`config.mk`:
```
export PLATFORM = asap7
export DESIGN_NAME = muldiv_sequencer
export DESIGN_NICKNAME = d
export VERILOG_FILES = /design/src/rtl/muldiv_sequencer.sv
export SDC_FILE = /design/constraint.sdc
export NUM_CORES = 2
export LEC_CHECK = 0
export BUFFER_PORTS_ARGS = -buffer_cell BUFx3_ASAP7_75t_R
export CAP_MARGIN = 20
export CORE_UTILIZATION = 40
export CORNER = BC
export CTS_CLUSTER_SIZE = 25
export DETAILED_ROUTE_END_ITERATION = 8
export GPL_ROUTABILITY_DRIVEN = 0
export GPL_TIMING_DRIVEN = 0
export PLACE_DENSITY = 0.58
export SLEW_MARGIN = 10
export SYNTH_ARGS = -nofsm -noshare
export SYNTH_HDL_FRONTEND = slang
export SYNTH_SLANG_ARGS = --single-unit
```
`constraint.sdc`:
```
# times in ps, capacitances in fF
create_clock -name clk -period 2150 [get_ports clk]
set_input_delay 107.5 -clock clk [delete_from_list [all_inputs] [get_ports clk]]
set_output_delay 107.5 -clock clk [all_outputs]
set_load 1 [all_outputs]
```
`src/rtl/muldiv_sequencer.sv`:
```
// Iterative M-extension unit: shift-add multiplier and restoring divider behind a
// one-request-at-a-time valid/ready handshake. Word ops run 32 iterations and sign-extend.
module muldiv_sequencer #(
  parameter int XLEN = 64
) (
  input  logic            clk,
  input  logic            resetn,
  input  logic            flush_i,
  input  logic            req_valid_i,
  output logic            req_ready_o,
  input  logic [2:0]      funct3_i,
  input  logic            word_i,
  input  logic [XLEN-1:0] a_i,
  input  logic [XLEN-1:0] b_i,
  output logic            resp_valid_o,
  input  logic            resp_ready_i,
  output logic [XLEN-1:0] result_o,
  output logic            busy_o
);

  localparam int CW = $clog2(XLEN + 1);

  localparam logic [1:0] S_IDLE = 2'd0;
  localparam logic [1:0] S_BUSY = 2'd1;
  localparam logic [1:0] S_DONE = 2'd2;

  function automatic logic [XLEN-1:0] sext32(input logic [31:0] v);
    return {{(XLEN-32){v[31]}}, v};
  endfunction

  function automatic logic [XLEN-1:0] zext32(input logic [31:0] v);
    return {{(XLEN-32){1'b0}}, v};
  endfunction

  // Control state
  logic [1:0]      r_state;
  logic [CW-1:0]   r_cnt;
  logic [XLEN-1:0] r_result;

  // Datapath: r_x = multiplicand / dividend-quotient shifter, r_y = multiplier / divisor,
  // r_acc = product accumulator / partial remainder.
  logic [XLEN-1:0] r_x;
  logic [XLEN-1:0] r_y;
  logic [XLEN-1:0] r_acc;
  logic            r_is_div;
  logic            r_is_rem;
  logic            r_word;
  logic            r_neg_q;
  logic            r_neg_r;

  // Accept-time decode
  logic            w_accept;
  logic            w_is_div;
  logic            w_is_signed;
  logic            w_is_rem;
  logic [XLEN-1:0] w_a_ext;
  logic [XLEN-1:0] w_b_ext;
  logic [XLEN-1:0] w_most_neg;
  logic            w_a_neg;
  logic            w_b_neg;
  logic [XLEN-1:0] w_a_mag;
  logic [XLEN-1:0] w_b_mag;
  logic            w_div_zero;
  logic            w_overflow;
  logic            w_special;
  logic [XLEN-1:0] w_special_raw;
  logic [XLEN-1:0] w_special_res;

  assign req_ready_o  = (r_state == S_IDLE) && !flush_i;
  assign resp_valid_o = (r_state == S_DONE);
  assign busy_o       = (r_state != S_IDLE);
  assign result_o     = r_result;

  assign w_accept    = req_valid_i && req_ready_o;
  assign w_is_div    = funct3_i[2];
  assign w_is_signed = !funct3_i[0];
  assign w_is_rem    = funct3_i[1];

  assign w_a_ext = !word_i ? a_i : (w_is_signed ? sext32(a_i[31:0]) : zext32(a_i[31:0]));
  assign w_b_ext = !word_i ? b_i : (w_is_signed ? sext32(b_i[31:0]) : zext32(b_i[31:0]));
  assign w_most_neg = word_i ? {{(XLEN-31){1'b1}}, {31{1'b0}}} : {1'b1, {(XLEN-1){1'b0}}};

  assign w_a_neg = w_is_div && w_is_signed && w_a_ext[XLEN-1];
  assign w_b_neg = w_is_div && w_is_signed && w_b_ext[XLEN-1];
  assign w_a_mag = w_a_neg ? -w_a_ext : w_a_ext;
  assign w_b_mag = w_b_neg ? -w_b_ext : w_b_ext;

  assign w_div_zero = w_is_div && (w_b_ext == '0);
  assign w_overflow = w_is_div && w_is_signed && (w_a_ext == w_most_neg) && (w_b_ext == '1);
  assign w_special  = w_div_zero || w_overflow;

  // NOTE: every always_comb output gets a default first so no path can infer a latch.
  always_comb begin
    w_special_raw = '0;
    if (w_div_zero) begin
      w_special_raw = w_is_rem ? w_a_ext : '1;
    end else if (w_overflow) begin
      w_special_raw = w_is_rem ? '0 : w_most_neg;
    end
  end

  assign w_special_res = word_i ? sext32(w_special_raw[31:0]) : w_special_raw;

  // One iteration of either engine, computed from the current datapath registers
  logic [XLEN:0]   w_rem_sh;
  logic            w_ge;
  logic [XLEN-1:0] w_sub;
  logic [XLEN-1:0] w_acc_nxt;
  logic [XLEN-1:0] w_x_nxt;
  logic [XLEN-1:0] w_y_nxt;

  assign w_rem_sh = {r_acc, r_x[XLEN-1]};
  assign w_ge     = (w_rem_sh >= {1'b0, r_y});
  // The true difference is below 2^XLEN whenever it is used, so the low bits suffice.
  assign w_sub    = w_rem_sh[XLEN-1:0] - r_y;

  always_comb begin
    w_acc_nxt = r_acc;
    w_x_nxt   = r_x;
    w_y_nxt   = r_y;
    if (r_is_div) begin
      w_acc_nxt = w_ge ? w_sub : w_rem_sh[XLEN-1:0];
      w_x_nxt   = {r_x[XLEN-2:0], w_ge};
    end else begin
      w_acc_nxt = r_acc + (r_y[0] ? r_x : '0);
      w_x_nxt   = r_x << 1;
      w_y_nxt   = r_y >> 1;
    end
  end

  // The last iteration and the result write share one edge, so finalize from next values.
  logic [XLEN-1:0] w_quot;
  logic [XLEN-1:0] w_rem;
  logic [XLEN-1:0] w_final_raw;
  logic [XLEN-1:0] w_final;

  assign w_quot      = r_neg_q ? -w_x_nxt : w_x_nxt;
  assign w_rem       = r_neg_r ? -w_acc_nxt : w_acc_nxt;
  assign w_final_raw = !r_is_div ? w_acc_nxt : (r_is_rem ? w_rem : w_quot);
  assign w_final     = r_word ? sext32(w_final_raw[31:0]) : w_final_raw;

  // NOTE: sequential state uses non-blocking assignments so all registers update together.
  always_ff @(posedge clk or negedge resetn) begin
    if (!resetn) begin
      r_state  <= S_IDLE;
      r_cnt    <= '0;
      r_result <= '0;
    end else if (flush_i) begin
      r_state <= S_IDLE;
      r_cnt   <= '0;
    end else begin
      case (r_state)
        S_IDLE: begin
          if (w_accept) begin
            r_cnt <= word_i ? CW'(32) : CW'(XLEN);
            if (w_special) begin
              r_state  <= S_DONE;
              r_result <= w_special_res;
            end else begin
              r_state <= S_BUSY;
            end
          end
        end
        S_BUSY: begin
          r_cnt <= r_cnt - CW'(1);
          if (r_cnt == CW'(1)) begin
            r_state  <= S_DONE;
            r_result <= w_final;
          end
        end
        S_DONE: begin
          if (resp_ready_i) begin
            r_state <= S_IDLE;
          end
        end
        default: r_state <= S_IDLE;
      endcase
    end
  end

  // NOTE: datapath registers carry no reset; they are always loaded at accept before use.
  always_ff @(posedge clk) begin
    if (w_accept) begin
      r_is_div <= w_is_div;
      r_is_rem <= w_is_rem;
      r_word   <= word_i;
      r_neg_q  <= w_a_neg ^ w_b_neg;
      r_neg_r  <= w_a_neg;
      r_acc    <= '0;
      if (w_is_div) begin
        r_x <= word_i ? {w_a_mag[31:0], {(XLEN-32){1'b0}}} : w_a_mag;
        r_y <= w_b_mag;
      end else begin
        r_x <= a_i;
        r_y <= b_i;
      end
    end else if (r_state == S_BUSY) begin
      r_acc <= w_acc_nxt;
      r_x   <= w_x_nxt;
      r_y   <= w_y_nxt;
    end
  end

endmodule

```
==> impl_metrics.py <==
metrics = {
    "status": {
        "status": "completed",
    },
    "worst_setup_path": {
        "critPathTopFamily": "buffers and inverters",
        "slowest_delay_ps": 45,
        "worst_setup_path_end_kind": "flop",
        "cp_common_cell": "BUFx2",
        "path_class": "reg2reg",
        "path_max_fanout": 10,
        "crit_path_start_kind": "flop",
        "cp.arrival_ps": 1041,
        "cp_slowest_cell": "AND4x1",
        "required_ps": 2208,
        "cp.buffers_inverters": 9,
    },
    "place": {
        "place_ws_ps": 1217,
        "place_area_um2": 628,
        "placed_cells": 5867,
        "port_buffers": 198,
        "hpwl_mm": 24.2,
    },
    "sta": {
        "max_freq_mhz": 1020,
        "fin_skew_ps": 15.9,
        "hold_viol": 0,
        "fin_crit_sh_pct": 45.7,
        "slew_headroom_pct": 67.5,
        "hold_ws_ps": 33.0,
        "fin_crit_ps": 982,
        "rsz0062_at_grt": "false",
        "worstMarginPinSlew_ps": 104,
        "drv_slew": 0,
        "fin_ws_ps": 1168,
        "setup_viol": 0,
        "final.setup.tns_ps": 0,
    },
    "clock_network": {
        "cts-resized-gates": 0,
        "cts_buffers": 19,
        "clock_sinks": 270,
        "clk_latency_ps": 84,
        "clkTransAtPathRegs_ps": 30,
        "root_buffer": "BUFx8",
        "postCtsSetupRepairBufs": 0,
        "cts.path.max_buffers": 3,
        "cts_hold_buf": 0,
        "htreeDepth": 1,
        "cts_tree": "done",
    },
    "synthesis": {
        "yosys-top-cells-area": "DFFHQNx1, XNOR2x2, AO21x1",
        "ys_seq_area_share_pct": 14.2,
        "yosys_warnings": 1,
        "synth_cell_types": 49,
        "synth_top_flop_cell": "DFFHQNx1",
        "netlist_instances": 5241,
        "async_flop_share_pct": 27.0,
        "synth_area_leader_cell": "DFFHQNx1",
        "syn_area_um2": 597,
        "synth_most_common_cell": "AO21x1",
        "ys_ff_latch": 270,
        "avgSynthCellArea_um2": 0.114,
        "synth_top_cell_area_share_pct": 9.62,
        "synth_commonest_cells": "AO21x1, BUFx2, INVx1",
    },
    "run": {
        "maxCapViolCount": 0,
    },
    "finish": {
        "final_nets": 5672,
        "fill_cells": 7979,
        "final_core_util_pct": 43.0,
        "area_growth_pct": 6.46,
        "fin_area_um2": 636,
        "diodes": 0,
        "drive_gt1_share_pct": 42.5,
        "seq_area_um2": 85.1,
        "layoutNonFillerInstCount": 5901,
        "multiInputGateArea_um2": 464,
    },
    "die": {
        "die_area_um2": 1650,
        "start_util_pct": 40.4,
        "fp.dieH_um": 40.6,
        "io_pins": 204,
        "fp.dieW_um": 40.6,
        "core_um2": 1480,
        "num_rows": 142,
    },
    "drt": {
        "vias_per_cell": 10.3,
        "vias": 60678,
        "firstDrtPassIters": 5,
        "wirelength_mm": 28.8,
        "ant_nets": 0,
        "drcViolationCount": 0,
        "avgRoutedWirePerCell_um": 4.87,
        "first_iter_violations": 1778,
    },
    "grt": {
        "grt_max_degree": 74,
        "grt_pass1_vias": 48301,
        "grt_pass1_wl_mm": 37.2,
        "grt_use_total_pct": 19.7,
        "grt_overflow_total": 0,
    },
    "min_path": {
        "min_path_type": "in2async",
    },
    "power_and_ir_drop": {
        "total_power_mw": 3.66,
        "power.leakage_nw": 425,
        "vdd_drop_max_v": 0.00180,
        "powerDensity_nw_per_um2": 5760,
    },
}
[area by class of cell]
| class | count | area share [%] |
|---|---|---|
| sequential | 270 | 13.4 |
| buffer | 437 | 5.04 |
| tap | 356 | 1.63 |
| clock inverter | 10 | 0.144 |
| clock buffer | 23 | 1.02 |
| inverter | 369 | 2.54 |
| multi-input combinational | 4164 | 73.0 |
| tie | 73 | 0.502 |
| timing repair buffer | 199 | 2.77 |
[worst register-to-register path: cells and delay by family, from the launching register on]
kind	cells	stage delay, ps
AO/OA/AOI/OAI	11	291
XOR/XNOR	1	26
adder cells (fa/ha/maj)	1	30
buffers and inverters	9	350
flip-flops	1	42
AND/OR/NAND/NOR	6	226
[state kept, by name (all words and copies together) (netlist names)]
name / flops
result_o: 64
r_word: 1
r_neg_r: 1
r_acc: 64
r_state: 2
r_cnt: 7
r_x: 64
r_is_div: 1
r_neg_q: 1
r_y: 64
r_is_rem: 1
[final timing paths]
check,cells after the start,start,endpoint,slack [ps]
worst max-delay path,28,r_y[0],result_o[56],1168
worst min-delay path,1,resetn,result_o[18],33
worst max register to register,28,r_y[0],result_o[56],1168
worst min register to register,1,result_o[13],result_o[13],39
max in group asynchronous,2,resetn,result_o[50],2030
min in group clk,1,result_o[13],result_o[13],39
[routing by layer]
layer | part of all wire [%] | wire (um) | track usage, % | vias to the layer above
M1 | - | - | - | 19651
M4 | 18 | 5270 | 12.0 | 1011
M2 | 31 | 8830 | 40.2 | 33225
M6 | 0.67 | 194 | 0.891 | 10
M3 | 44 | 12700 | 37.3 | 6677
M5 | 5.8 | 1680 | 6.90 | 104
M7 | 0.18 | 53 | 0.320 | -
[cell usage in the layout (no fill, tap or decap), types with 27 or more instances in the layout]
cell,n
DFFASRHQNx1,73
OAI21x1,145
AOI21x1,120
AND3x1,254
OR5x1,32
AO221x1,108
OR2x2,154
XNOR2x2,342
OA211x2,218
OA22x2,27
AND5x1,39
BUFx3,209
TIEHIx1,73
DFFHQNx1,197
NAND2x1,249
AOI211x1,33
OR3x1,209
NOR2x1,164
OA31x2,35
MAJx2,48
XOR2x2,91
NOR3x1,34
OA21x2,352
INVx1,368
AO21x1,554
AO22x1,47
OR4x1,90
AND4x1,155
BUFx2,425
AND2x2,351
AO32x1,102
OAI22x1,76
[where the power goes]
part | internal (mW) | total, mW | switching (mW)
Combinational | 1.34 | 3.04 | 1.70
Clock | 0.0884 | 0.175 | 0.0869
Sequential | 0.351 | 0.449 | 0.0976
[logic make-up after synthesis]
| group | count (synthesis) | synth area share (%) |
|---|---|---|
| fa+ha+maj | 50 | 1.12 |
| flops | 270 | 14.2 |
| xor+xnor | 435 | 11.7 |
| simple gates | 1758 | 27.4 |
| buf+inv | 806 | 8.07 |
| compound gates | 1921 | 37.4 |
| other cells | 1 | 0.00732 |
(Power assumes the default switching activity.)
